[src/rtl/riscv_pkg.sv]
// Shared RV32 pipeline types: EX/MEM and MEM/WB records, MEM-stage FSM states,
// and byte-lane helpers for the data-memory port.
package riscv_pkg;

  localparam int unsigned DATA_W = 32;

  typedef enum logic [2:0] {
    MEM_BYTE   = 3'd0,
    MEM_HALF   = 3'd1,
    MEM_WORD   = 3'd2,
    MEM_BYTE_U = 3'd4,
    MEM_HALF_U = 3'd5
  } mem_op_e;

  typedef struct packed {
    logic    mem_read;
    logic    mem_write;
    mem_op_e mem_op;
    logic    reg_write;
    logic    mem_to_reg;
  } mem_ctrl_t;

  typedef struct packed {
    logic [DATA_W-1:0] alu_result;
    logic [DATA_W-1:0] rs2_data;
    logic [4:0]        rd_addr;
    mem_ctrl_t         ctrl;
  } ex_mem_reg_t;

  typedef struct packed {
    logic [DATA_W-1:0] alu_result;
    logic [DATA_W-1:0] load_data;
    logic [4:0]        rd_addr;
    logic              reg_write;
    logic              mem_to_reg;
  } mem_wb_reg_t;

  typedef enum logic [1:0] {
    IDLE   = 2'd0,
    REQ    = 2'd1,
    WAIT_R = 2'd2
  } mem_stage_e;

  // Clamp the byte offset to the natural alignment of the access size.
  function automatic logic [1:0] align_offset(mem_op_e op, logic [1:0] o);
    case (op)
      MEM_HALF, MEM_HALF_U: align_offset = {o[1], 1'b0};
      MEM_WORD:             align_offset = 2'b00;
      default:              align_offset = o;
    endcase
  endfunction

  function automatic logic is_misaligned(mem_op_e op, logic [1:0] o);
    case (op)
      MEM_HALF, MEM_HALF_U: is_misaligned = o[0];
      MEM_WORD:             is_misaligned = (o != 2'b00);
      default:              is_misaligned = 1'b0;
    endcase
  endfunction

  function automatic logic [3:0] store_be(mem_op_e op, logic [1:0] o);
    case (op)
      MEM_BYTE, MEM_BYTE_U: store_be = 4'b0001 << o;
      MEM_HALF, MEM_HALF_U: store_be = 4'b0011 << {o[1], 1'b0};
      default:              store_be = 4'b1111;
    endcase
  endfunction

  function automatic logic [DATA_W-1:0] store_wdata(mem_op_e op, logic [DATA_W-1:0] rs2);
    case (op)
      MEM_BYTE, MEM_BYTE_U: store_wdata = {4{rs2[7:0]}};
      MEM_HALF, MEM_HALF_U: store_wdata = {2{rs2[15:0]}};
      default:              store_wdata = rs2;
    endcase
  endfunction

  function automatic logic [DATA_W-1:0] load_extend(mem_op_e op, logic [1:0] o,
                                                    logic [DATA_W-1:0] rdata);
    logic [7:0]  b;
    logic [15:0] h;
    b = rdata[{o, 3'b000} +: 8];
    h = rdata[{o[1], 4'b0000} +: 16];
    case (op)
      MEM_BYTE:   load_extend = {{24{b[7]}}, b};
      MEM_BYTE_U: load_extend = {24'd0, b};
      MEM_HALF:   load_extend = {{16{h[15]}}, h};
      MEM_HALF_U: load_extend = {16'd0, h};
      default:    load_extend = rdata;
    endcase
  endfunction

endpackage

[src/rtl/load_align.sv]
// Extracts the addressed byte/half from a returned memory word and
// sign- or zero-extends it according to the load type.
module load_align
  import riscv_pkg::*;
(
  input  logic [2:0]        mem_op_i,
  input  logic [1:0]        offset_i,
  input  logic [DATA_W-1:0] rdata_i,
  output logic [DATA_W-1:0] data_o
);

  assign data_o = load_extend(mem_op_e'(mem_op_i), offset_i, rdata_i);

endmodule

[src/rtl/mem_stage.sv]
// MEM pipeline stage: issues loads/stores on the req/gnt/rvalid data bus and
// stalls the pipe until each access completes. Optional DMEM_MISALIGN_EXC_EN
// traps misaligned half/word accesses instead of forcing natural alignment.
module mem_stage
  import riscv_pkg::*;
#(
  parameter int unsigned XLEN    = 32,
  parameter int unsigned RESP_TO = 64
) (
  input  logic              clk,
  input  logic              reset,
  input  ex_mem_reg_t       in,
  output mem_wb_reg_t       out,
  output logic              mem_stall,
  output logic              dmem_req,
  output logic              dmem_we,
  output logic [XLEN-1:0]   dmem_addr,
  output logic [3:0]        dmem_be,
  output logic [XLEN-1:0]   dmem_wdata,
  input  logic              dmem_gnt,
  input  logic              dmem_rvalid,
  input  logic [XLEN-1:0]   dmem_rdata,
  output logic              dmem_err,
`ifdef DMEM_MISALIGN_EXC_EN
  output logic              misalign_exc,
`endif
  output logic [1:0]        dbg_state
);

  localparam int unsigned CNT_W = (RESP_TO > 2) ? $clog2(RESP_TO) : 1;
  localparam logic [CNT_W-1:0] CNT_MAX = CNT_W'((RESP_TO > 0) ? RESP_TO - 1 : 0);

  mem_stage_e        state_q, state_d;
  logic [CNT_W-1:0]  cnt_q, cnt_d;
  logic              acc, is_load, misaligned, timeout_hit;
  logic [1:0]        off;
  logic [DATA_W-1:0] aligned_data;
  logic              req_c, stall_c, err_c, misal_c, load_done_c;
  mem_wb_reg_t       out_c;

  assign acc     = in.ctrl.mem_read | in.ctrl.mem_write;
  assign is_load = in.ctrl.mem_read;
  assign off     = align_offset(in.ctrl.mem_op, in.alu_result[1:0]);

`ifdef DMEM_MISALIGN_EXC_EN
  assign misaligned = acc & is_misaligned(in.ctrl.mem_op, in.alu_result[1:0]);
`else
  assign misaligned = 1'b0;
`endif

  // Counter value k means k+1 cycles spent in WAIT_R, so the error lands
  // exactly RESP_TO cycles after the grant.
  assign timeout_hit = (RESP_TO != 0) && (cnt_q == CNT_MAX);

  load_align u_load_align (
    .mem_op_i (in.ctrl.mem_op),
    .offset_i (off),
    .rdata_i  (dmem_rdata),
    .data_o   (aligned_data)
  );

  always_ff @(posedge clk or negedge reset) begin
    if (!reset) begin
      state_q <= IDLE;
      cnt_q   <= '0;
    end else begin
      state_q <= state_d;
      cnt_q   <= cnt_d;
    end
  end

  always_comb begin
    state_d     = state_q;
    cnt_d       = cnt_q;
    req_c       = 1'b0;
    stall_c     = 1'b0;
    err_c       = 1'b0;
    misal_c     = 1'b0;
    load_done_c = 1'b0;
    unique case (state_q)
      IDLE: begin
        cnt_d = '0;
        if (acc && misaligned) begin
          misal_c = 1'b1;
        end else if (acc) begin
          req_c = 1'b1;
          if (is_load) begin
            stall_c = 1'b1;
            state_d = dmem_gnt ? WAIT_R : REQ;
          end else if (!dmem_gnt) begin
            stall_c = 1'b1;
            state_d = REQ;
          end
        end
      end
      REQ: begin
        req_c   = 1'b1;
        stall_c = 1'b1;
        if (dmem_gnt) begin
          if (is_load) begin
            state_d = WAIT_R;
          end else begin
            stall_c = 1'b0;
            state_d = IDLE;
          end
        end
      end
      WAIT_R: begin
        if (dmem_rvalid) begin
          load_done_c = 1'b1;
          state_d     = IDLE;
          cnt_d       = '0;
        end else if (timeout_hit) begin
          err_c   = 1'b1;
          state_d = IDLE;
          cnt_d   = '0;
        end else begin
          stall_c = 1'b1;
          cnt_d   = cnt_q + 1'b1;
        end
      end
      default: state_d = IDLE;
    endcase
  end

  always_comb begin
    out_c            = '0;
    out_c.alu_result = in.alu_result;
    out_c.rd_addr    = in.rd_addr;
    out_c.reg_write  = in.ctrl.reg_write & ~misal_c;
    out_c.mem_to_reg = in.ctrl.mem_to_reg;
    out_c.load_data  = load_done_c ? aligned_data : '0;
  end

  // Everything is gated by reset so the bus and pipe see zeros while it is held.
  assign out        = reset ? out_c : '0;
  assign mem_stall  = reset & stall_c;
  assign dmem_req   = reset & req_c;
  assign dmem_we    = reset & req_c & in.ctrl.mem_write & ~in.ctrl.mem_read;
  assign dmem_addr  = reset ? {in.alu_result[31:2], 2'b00} : '0;
  assign dmem_be    = reset ? store_be(in.ctrl.mem_op, off) : 4'b0000;
  assign dmem_wdata = reset ? store_wdata(in.ctrl.mem_op, in.rs2_data) : '0;
  assign dmem_err   = reset & err_c;
  assign dbg_state  = reset ? state_q : IDLE;

`ifdef DMEM_MISALIGN_EXC_EN
  assign misalign_exc = reset & misal_c;
`endif

endmodule

[config.mk]
export PLATFORM = asap7
export DESIGN_NAME = mem_stage
export DESIGN_NICKNAME = d
export VERILOG_FILES = /design/src/rtl/riscv_pkg.sv /design/src/rtl/load_align.sv /design/src/rtl/mem_stage.sv
export SDC_FILE = /design/constraint.sdc
export NUM_CORES = 1
export LEC_CHECK = 0
export ABC_AREA = 1
export BUFFER_PORTS_ARGS = -buffer_cell BUFx4_ASAP7_75t_R
export CORE_UTILIZATION = 37
export CORNER = BC
export CTS_CLUSTER_SIZE = 24
export DETAILED_ROUTE_END_ITERATION = 8
export HOLD_SLACK_MARGIN = 5.0
export PLACE_DENSITY = 0.79
export SYNTH_ARGS = -nofsm -noshare
export SYNTH_HDL_FRONTEND = slang
export SYNTH_SLANG_ARGS = --single-unit
[constraint.sdc]
# times in ps, capacitances in fF
create_clock -name clk -period 170 [get_ports clk]
set_input_delay 17 -clock clk [delete_from_list [all_inputs] [get_ports clk]]
set_output_delay 17 -clock clk [all_outputs]
set_load 0.5 [all_outputs]
## Word-level counts from Yosys, hierarchy flattened

Index checks and enable logic that the tools add are counted.

| word-level totals | value |
|---|---|
| output and inout bits | 145 |
| bits in registers | 8 |
| bits of input ports | 112 |

| operators by class | value |
|---|---|
| eq/ne operators | 11 |
| reduce and logical (&&, ||, !) cells | 6 |
| shifts and indexed selects | 4 |
| bitwise logic cells | 7 |
| $add $sub $neg | 1 |
| multiplexer cells | 37 |

Operator list:

| cell | number |
|---|---|
| one-hot mux 32 bit (4 select lines) | 1 |
| two-way mux 32 bit | 3 |
| two-way mux 71 bit | 1 |
| one-hot mux 32 bit (2 select lines) | 1 |
| variable part select 32 x 6 -> 16 bit | 1 |
| variable part select 32 x 6 -> 8 bit | 1 |
| two-way mux 2 bit | 9 |
| two-way mux 1 bit | 13 |
| two-way mux 6 bit | 2 |
| one-hot mux 6 bit (2 select lines) | 1 |
| one-hot mux 4 bit (2 select lines) | 1 |
| adder 6 x 1 -> 6 bit, second input constant | 1 |
| == test 3 bit, second input constant | 2 |
| == test 6 bit, second input constant | 1 |
| inequality test 3 bit, second input constant | 2 |
| one-hot mux 2 bit (3 select lines) | 1 |
| AND 1 bit | 5 |
| two-way mux 4 bit | 1 |
| inequality test 2 bit, second input constant | 2 |
| one-hot mux 2 bit (2 select lines) | 1 |
| AND reduction 4 bit | 1 |
| OR reduction 2 bit | 2 |
| left shift 1 x 2 -> 4 bit, first input constant | 1 |
| left shift 2 x 2 -> 4 bit, first input constant | 1 |
| 11 further kinds | 11 |

## Depth between registers and ports, before layout

Gate-level depths: netlist of the first run.

| logic depth | value |
|---|---|
| depth after elaboration | 7 |
| gate-level depth with buffers | 10 |
| gate-level depth less buffers | 8 |

## Hierarchy

A second synthesis of the first run with hierarchy kept.

| second synthesis, totals | value |
|---|---|
| cell total of the unflattened synthesis | 420 |
| area, all modules | 46.743 sq um |

By module, submodules not included:

| module | times used | cells each | seq. area each (sq um) | area each (sq um) |
|---|---|---|---|---|
| mem_stage | 1 | 273 | 3.033 | 29.043 |
| load_align | 1 | 147 | 0.000 | 17.700 |

## Worst setup path after synthesis of the first run

Ideal clock, no wire load.

| timing path | value |
|---|---|
| kind | flip-flop to output port |
| start point | register state_q[0] |
| end point | output out[21] (netlist bit) |
| arrival | 170.9 ps |
| path slack | -17.9 ps |
| path buffers | 3 |
| stages on the path, launching flop included | 8 |
| cell sequence | DFFASRHQNx1 -> BUFx2 -> INVx1 -> OR4x1 -> BUFx2 -> BUFx2 -> AO21x1 -> AOI21x1 |

RTL lines:

| what | RTL line | RTL |
|---|---|---|
| from (decl) | mem_stage.sv:33 | `mem_stage_e state_q, state_d;` |
| from (signal assigned) | mem_stage.sv:67 | `state_q <= state_d;` |
| to (decl) | mem_stage.sv:13 | `output mem_wb_reg_t out,` |

==> impl_metrics.tcl, run 1 <==
set metrics [dict create \
    vdd_ir_drop_max_v 0.007948 \
    setup_viol 35 \
    grt-ovfl-total 0 \
    reg2reg_from "state_q[0]$_DFFE_PN0P_" \
    grt_pass1_wl_um 2290 \
    htreeDepth 1 \
    core_area_um2 100.9 \
    grt_pass1_vias 4583 \
    rsz0062_at_grt "yes" \
    required_ps 153 \
    layout_min_cycle_time_ps 190.1 \
    place_congestion 0.6001 \
    viasPerCell 6.226 \
    place_hpwl_um 1273 \
    cts.sinks 8 \
    finalHoldViolCount 0 \
    slew_violations 0 \
    cts_made_buffers 3 \
    instances_no_fill 729 \
    yosys_warnings 1 \
    cts_max_path_buffers 2 \
    fin_ws_ps -20.13 \
    tns_ps -601.1 \
    drc 0 \
    vias 4539 \
    r2r_cells 6 \
    wl_per_cell_um 1.992 \
    synth_area_leaders "AOI21x1 (18%), AND2x2 (17%), NAND2x1 (12%)" \
    seq_area_frac_synth 0.07988 \
    total_power_mw 0.8818 \
    grt_max_degree 26 \
    worst_pin_slew_ps 69.06 \
    path_max_fanout 14 \
    syn2layout_area_growth_pct 82.95 \
    fmax_mhz 5260 \
    drive_gt1_frac 0.6550 \
    fin_util 0.6885 \
    ff2ff_setup_slack_ps 5 \
    dpl.cell_count 716 \
    dieWidth_um 12.13 \
    mostFrequentLayoutCell "BUFx4" \
    post-route-period-util 1.118 \
    synth-seq-cells 8 \
    cts_tree "built" \
    outcome "finished with violations" \
    max_slew_margin 0.7842 \
    die_h_um 12.13 \
    hold_path_class "primary input to asynchronous set/reset pin" \
    final_cell_area_um2 69.46 \
    drv_cap 0 \
    p_leak_nw 49.86 \
    finClkSkew_ps 1.745 \
    yosys.area.top_type_share 0.1813 \
    grtUsageTotal 0.1173 \
    synth_area_um2 37.97 \
    critPathArrivalTime_ps 173 \
    nets 769 \
    first_iter_violations 50 \
    r2r-end "cnt_q[2]$_DFFE_PN0P_" \
    pwr_density_cell_mw_per_mm2 12690 \
    clk_latency_ps 28 \
    wl_um 1452 \
    worstSetupPathType "flip-flop to output pin" \
    portBuffers 254 \
    root_buffer "BUFx2" \
    end_kind "output pin" \
    syn_area_per_cell_um2 0.09685 \
    ant_nets 0 \
    ys_types 26 \
    clk_pin_slew_ps 12 \
    ios 257 \
    post-synth-top-area-cell "AOI21x1" \
    die_area_um2 147.1 \
    antennaDiodeCount 0 \
    syn_inst 392 \
    fp-row-count 37 \
    critPathLaunchType "flip-flop" \
    start_util 0.3764 \
    final_cell_mix "BUFx4 (218), AND2x2 (75), AOI21x1 (59), NAND2x1 (49), BUFx3 (37)" \
    placed_cell_area_um2 66.95 \
    drtPass1Iterations 2 \
    failed_checks "setup timing" \
]
[synth_stat cells]
master	n
NOR3x1	1
AO21x1	30
BUFx6f	2
AO22x1	1
AOI22x1	13
AOI21x1	59
DFFASRHQNx1	8
XOR2x2	1
AND2x2	75
AND3x1	6
NAND3x1	1
OA211x2	5
TIELOx1	1
OA21x2	16
TIEHIx1	1
INVx2	3
INVx1	32
OAI21x1	7
BUFx2	56
OR4x1	1
AND4x1	1
BUFx3	2
NAND2x1	50
AOI211x1	3
NOR2x1	12
OR2x2	5
[kinds of logic after synthesis]
kind of cell	share of synthesized area
AO/OA/AOI/OAI	0.3975
XOR/XNOR	0.004224
buffers and inverters	0.1613
flip-flops	0.07988
other	0.002304
AND/OR/NAND/NOR	0.3548
[area by class of cell]
| type | instances | area [µm²] |
|---|---|---|
| timing repair buffer | 312 | 32.91 |
| fill | 561 | 31.42 |
| multi-input combinational | 287 | 28.97 |
| sequential | 8 | 3.033 |
| tap | 74 | 2.158 |
| inverter | 35 | 1.735 |
| tie | 10 | 0.4374 |
| clock buffer | 3 | 0.2187 |
[per-stage QoR]
stage | setup WS (ps) | hold WS, ps
3_5_place_dp | -24.04 | 41.85
5_1_grt | -26.80 | 16.66
4_1_cts | -22.65 | 15.74
3_3_place_gp | -21.03 | 41.33
2_1_floorplan | -7.005 | 0.09650
6_report | -20.13 | 15.53
[sequential cells by signal, summed over array words and instances (netlist names)]
signal / flops
state_q: 2
cnt_q: 6
[worst max-delay path by stage]
stage                           start  endpoint  slack (ps)  cells past startpoint
2_1_floorplan                   in[3]   out[29]          -7                      9
3_3_place_gp                    in[3]   out[33]         -21                      8
3_5_place_dp                    in[3]   out[29]         -24                     10
4_1_cts        state_q[0]$_DFFE_PN0P_   out[12]         -23                      6
5_1_grt        state_q[0]$_DFFE_PN0P_   out[15]         -27                      6
6_report       state_q[0]$_DFFE_PN0P_   out[15]         -20                      6
[worst max-delay path, cell delays in order (launching register included)]
cell and delay (ps):
DFFASRHQNx1 45, INVx2 7, OR4x1 26, BUFx6f 19, AO21x1 20, AOI21x1 11
BUFx4f 14
[routing by layer]
metal	up-vias	global-route usage	wire length [µm]
M1	1763	-	-
M2	2262	0.2316	465
M3	401	0.2369	677
M4	113	0.06504	221
M5	0	0.04058	88
M6	0	0	0
M7	-	0	0
[repair_timing]
action                                  4_1_cts  5_1_grt
hold endpoints to repair                      8        0
pin swaps                                    10        5
gates resized for setup                      41       19
setup buffers                                 8        0
gates cloned                                  1        0
hold buffers                                  1        0
endpoints found under the setup margin       51       44
[where the power goes]
group / internal (mW) / total, mW / switching [mW] / leakage, nW
Combinational: 0.445 / 0.742 / 0.297 / 48.9
Sequential: 0.0798 / 0.0932 / 0.0134 / 0.838
Clock: 0.0236 / 0.0470 / 0.0233 / 0.130
Power figures use the tool's default switching activity.
==> inputs of run 2 (changes only) <==
PLACE_DENSITY = 0.76   (was 0.79)
==> run 2 against run 1 <==
The flow still finishes with violations (setup timing). Largest cell class unchanged. Total power is 0.62% higher. Clock-buffer cell count did not move. Core utilization rose by 1.1 points. Worst hold slack improved by 0.96 ps. Maximum frequency is 1.5% lower.
==> impl_metrics.tcl, run 2 (same netlist as run 1, synthesis figures left out) <==
set metrics [dict create \
    outcome "finished with violations" \
    failed_checks "setup timing" \
    start_util 0.3764 \
    grtUsageTotal 0.1156 \
    htreeDepth 1 \
    die_area_um2 147.1 \
    drtPass1Iterations 3 \
    hold_path_class "primary input to asynchronous set/reset pin" \
    p_leak_nw 50.49 \
    pwr-share-clk 0.053 \
    wl_um 1464 \
    grt_pass1_wl_um 2253 \
    wl_m4_um 206 \
    endpoint "out[25]" \
    largest_register_ff_count 6 \
    dieWidth_um 12.13 \
    worstSetupPathType "flip-flop to output pin" \
    max_slew_margin 0.6827 \
    wl_m3_um 674 \
    finClkSkew_ps 1.258 \
    cts_made_buffers 3 \
    required_ps 153 \
    final_cell_mix "BUFx4 (227), AND2x2 (75), AOI21x1 (59), BUFx3 (45), NAND2x1 (42)" \
    viasPerCell 6.118 \
    fin_ws_ps -23.06 \
    sw_frac_of_total 0.3819 \
    clk_pin_slew_ps 11 \
    wl_m2_um 501 \
    p_switching_mw 0.3389 \
    setup_viol 35 \
    wl_per_cell_um 1.984 \
    path_max_fanout 12 \
    ios 257 \
    core_area_um2 100.9 \
    slew_violations 0 \
    grt-ovfl-total 0 \
    drive_gt1_frac 0.6732 \
    top_regs "cnt_q: 6 flops, state_q: 2 flops" \
    fin_util 0.6994 \
    p_seq_frac 0.105 \
    grt_max_degree 38 \
    highest_layer "M5" \
    top_register "cnt_q" \
    reg2reg_from "cnt_q[0]$_DFFE_PN0P_" \
    drc 0 \
    cts_max_path_buffers 2 \
    mostFrequentLayoutCell "BUFx4" \
    clk_latency_ps 27 \
    fp-row-count 37 \
    end_kind "output pin" \
    ff2ff_setup_slack_ps 3 \
    fmax_mhz 5180 \
    ant_nets 0 \
    root_buffer "BUFx2" \
    antennaDiodeCount 0 \
    critPathArrivalTime_ps 176 \
    preCtsSetupSlack_ps -23.82 \
    syn2layout_area_growth_pct 85.83 \
    r2r_cells 8 \
    die_h_um 12.13 \
    intPower_mw 0.5483 \
    drv_cap 0 \
    place_congestion 0.5990 \
    r2r-end "cnt_q[5]$_DFFE_PN0P_" \
    pwr_density_cell_mw_per_mm2 12580 \
    post-route-period-util 1.136 \
    vias 4515 \
    vdd_ir_drop_max_v 0.009258 \
    first_iter_violations 78 \
    nets 778 \
    place_hpwl_um 1242 \
    portBuffers 254 \
    pwr-share-comb 0.842 \
    worst_pin_slew_ps 101.5 \
    cts.sinks 8 \
    crit_start "state_q[0]$_DFFE_PN0P_" \
    finalHoldViolCount 0 \
    total_power_mw 0.8873 \
    layout_min_cycle_time_ps 193.1 \
    cts_tree "built" \
    critPathLaunchType "flip-flop" \
    grt_pass1_vias 4371 \
    rsz0062_at_grt "yes" \
]
run 2: per-stage QoR:
| step | instances | hold WS, ps | setup TNS, ps | cell area (µm²) |
|---|---|---|---|---|
| after floorplan | 400 | 0.09650 | -70.05 | 38.68 |
| after global placement | 716 | 21.78 | -739.3 | 67.01 |
| after detailed placement | 716 | 22.22 | -841.8 | 67.01 |
| after CTS | 733 | 15.35 | -622.6 | 69.31 |
| after global routing | 738 | 16.66 | -823.3 | 70.55 |
| final | 738 | 16.49 | -647.9 | 70.55 |
run 2: final cells by class:
cell class / instances / area [µm²]
Timing Repair Buffer: 321 / 33.43
Tap cell: 74 / 2.158
Multi-Input combinational cell: 287 / 29.57
Fill cell: 563 / 30.33
Inverter: 35 / 1.706
Sequential cell: 8 / 3.033
Clock buffer: 3 / 0.2187
Tie cell: 10 / 0.4374
run 2: worst min path at each step:
stage | slack (ps) | to | start
finish | 16 | cnt_q[5]$_DFFE_PN0P_ | reset
detailed placement | 22 | cnt_q[5]$_DFFE_PN0P_ | reset
CTS | 15 | cnt_q[5]$_DFFE_PN0P_ | reset
floorplan | 0.1 | cnt_q[0]$_DFFE_PN0P_ | reset
global placement | 22 | cnt_q[5]$_DFFE_PN0P_ | reset
global route | 17 | cnt_q[5]$_DFFE_PN0P_ | reset
run 2: power by group through the flow:
stage          logic (mW)  clock network (mW)  registers, mW
2_1_floorplan       0.358                   0         0.0969
3_3_place_gp        0.671                   0         0.0941
3_5_place_dp        0.677                   0         0.0946
4_1_cts             0.727              0.0482         0.0933
5_1_grt             0.778              0.0500         0.0945
6_report            0.747              0.0472         0.0934
run 2: timing repair:
| item | in CTS | in global routing |
|---|---|---|
| hold endpoints to repair | 3 | 0 |
| setup buffers | 11 | 5 |
| hold buffers | 2 | 0 |
| gates cloned | 1 | 0 |
| pin swaps | 12 | 9 |
| gates resized for setup | 36 | 17 |
| setup endpoints to repair | 54 | 47 |
run 2: layer usage:
metal  GRT usage  vias up
M3        0.2279      368
M4       0.05832      115
M2        0.2471     2252
M1             -     1780
M7             0        -
M5       0.03224        0
M6             0        0
run 2: worst max-delay path: stages, from the launching register on:
cell,delay (ps)
DFFASRHQNx1,45
INVx2,7
OR4x1,26
BUFx6f,18
BUFx6f,19
AOI21x1,10
BUFx4,18
==> inputs of run 3 (changes only) <==
SETUP_SLACK_MARGIN = 15.0   (was not set)
==> run 3 against run 2 <==
Sequential power increased by 0.6%. Clock-buffer cell count unchanged. Combinational power increased by 18%. Critical path depth unchanged. Global-route usage about the same. Critical path type unchanged. Register-to-register slack got worse by 14 ps. Flip-flop and latch count unchanged. The flow still finishes with violations (setup timing). First-iteration DRC count decreased by 50%. Sequential share of layout area decreased by 0.15 points.
==> impl_metrics.tcl, run 3 (same netlist as run 1, synthesis figures left out) <==
set metrics [dict create \
    outcome "finished with violations" \
    failed_checks "setup timing" \
    pwr-share-comb 0.862 \
    intPower_mw 0.6478 \
    path_buf_inv 3 \
    largest_register_ff_count 6 \
    ant_nets 0 \
    layout_min_cycle_time_ps 199.0 \
    finClkSkew_ps 1.321 \
    nFillCells 561 \
    setup_viol 41 \
    fmax_mhz 5025 \
    syn2layout_area_growth_pct 92.55 \
    start_util 0.3764 \
    finalHoldViolCount 0 \
    reg2reg_from "state_q[0]$_DFFE_PN0P_" \
    worst_hold_slack_ps 19.42 \
    grt_max_degree 43 \
    path_max_fanout 8 \
    drc 0 \
    instances_no_fill 745 \
    fin_ws_ps -28.99 \
    p_switching_mw 0.3781 \
    crit_family "flip-flops" \
    place_hpwl_um 1243 \
    sw_frac_of_total 0.3686 \
    die_h_um 12.13 \
    cp.depth 6 \
    end_kind "output pin" \
    top_regs "cnt_q: 6 flops, state_q: 2 flops" \
    final_cell_mix "BUFx4 (210), AND2x2 (73), AOI21x1 (59), NAND2x1 (43), BUFx4f (39)" \
    r2r-end "cnt_q[2]$_DFFE_PN0P_" \
    clk_latency_ps 28 \
    top_register "cnt_q" \
    r2r_cells 8 \
    htreeDepth 1 \
    post-route-period-util 1.171 \
    ff2ff_setup_slack_ps -11 \
    critPathLaunchType "flip-flop" \
    drive_gt1_frac 0.6811 \
    grt_pass1_vias 4482 \
    p_seq_frac 0.092 \
    ios 257 \
    crit_start "state_q[0]$_DFFE_PN0P_" \
    worst_path_largest_cell_delay_ps 48 \
    place_congestion 0.5998 \
    clk_pin_slew_ps 11 \
    vias 4593 \
    vdd_ir_drop_max_v 0.009878 \
    cp_cell_sequence "INVx3 > OR4x1 > BUFx6f > AO21x1 > AOI21x1 > BUFx4f" \
    cts_tree "built" \
    endpoint "out[20]" \
    dpl.cell_count 714 \
    p_leak_nw 54.24 \
    portBuffers 254 \
    drv_cap 0 \
    grt-ovfl-total 0 \
    cts_max_path_buffers 2 \
    antennaDiodeCount 0 \
    core_area_um2 100.9 \
    nets 785 \
    grt_pass1_wl_um 2246 \
    slew_violations 0 \
    worstSetupPathType "flip-flop to output pin" \
    cts_made_buffers 3 \
    mostFrequentLayoutCell "BUFx4" \
    slowest_stage "DFFASRHQNx1" \
    die_area_um2 147.1 \
    root_buffer "BUFx2" \
    worst_pin_slew_ps 62.91 \
    wl_per_cell_um 1.981 \
    viasPerCell 6.165 \
    pwr_density_cell_mw_per_mm2 14030 \
    pwr-share-clk 0.047 \
    multi_input_area_um2 29.57 \
    wl_um 1476 \
    total_power_mw 1.026 \
    max_slew_margin 0.8034 \
    dieWidth_um 12.13 \
    regArea_um2 3.033 \
    first_iter_violations 39 \
    drtPass1Iterations 3 \
    required_ps 153 \
    fp-row-count 37 \
    hold_path_class "primary input to flip-flop" \
    cts.sinks 8 \
    preCtsSetupSlack_ps -21.91 \
    rsz0062_at_grt "yes" \
    critPathArrivalTime_ps 182 \
    grtUsageTotal 0.1156 \
]
## run 3: cell types whose count changed in the layout (fill, tap and decap cells not counted), sizes merged
cell,change
BUF,+7
## run 3: area by class of cell
class | instances | area share
clock buffer | 3 | 0.002992
sequential | 8 | 0.04148
tie | 10 | 0.005983
timing repair buffer | 328 | 0.4904
inverter | 35 | 0.02513
tap | 74 | 0.02952
multi-input combinational | 287 | 0.4045
## run 3: worst min-delay path by stage
| stage | from | endpoint | slack, ps | cells past startpoint |
|---|---|---|---|---|
| after floorplan | reset | cnt_q[0]$_DFFE_PN0P_ | 0.1 | 0 |
| after global placement | reset | state_q[1]$_DFFE_PN0P_ | 41 | 2 |
| after detailed placement | reset | cnt_q[2]$_DFFE_PN0P_ | 41 | 2 |
| after CTS | reset | cnt_q[2]$_DFFE_PN0P_ | 19 | 3 |
| after global routing | reset | state_q[0]$_DFFE_PN0P_ | 19 | 3 |
| final | in[6] | state_q[0]$_DFFE_PN0P_ | 19 | 3 |
## run 3: layer usage
metal  GRT usage  routed length [µm]  vias to the layer above
M1             -                   -                     1795
M2        0.2307                 489                     2306
M3        0.2345                 686                      377
M4       0.06772                 219                      115
M5       0.03224                  80                        0
M6             0                   0                        0
M7             0                   0                        -
## run 3: metrics by stage
stage | utilization | TNS, ps | area, µm²
finish | 0.7247 | -915.0 | 73.10
detailed placement | 0.6604 | -687.1 | 66.62
global route | 0.7247 | -1122 | 73.10
global placement | 0.6604 | -619.9 | 66.62
CTS | 0.7010 | -749.6 | 70.71
floorplan | - | -70.05 | 38.83
## run 3: timing repair
action                                 4_1_cts  5_1_grt
hold buffers                                 1        0
setup endpoints to repair                   60       80
gates resized for setup                     82       42
setup buffers                               14       11
cloned                                       1        1
pin swaps                                   23       14
endpoints found under the hold margin        8        0
## run 3: power groups by stage
stage | registers (mW) | clock network, mW | logic, mW
after global routing | 0.0946 | 0.0516 | 0.914
final | 0.0940 | 0.0481 | 0.884
after global placement | 0.0940 | 0 | 0.666
after detailed placement | 0.0945 | 0 | 0.670
after floorplan | 0.0969 | 0 | 0.362
after CTS | 0.0935 | 0.0483 | 0.785
## run 3: worst reg2reg max path, delay by kind of cell (launching register included)
| kind | cells | stage delay [ps] |
|---|---|---|
| AO/OA/AOI/OAI | 1 | 16 |
| XOR/XNOR | 1 | 25 |
| buffers and inverters | 4 | 57 |
| flip-flops | 1 | 49 |
| AND/OR/NAND/NOR | 2 | 23 |
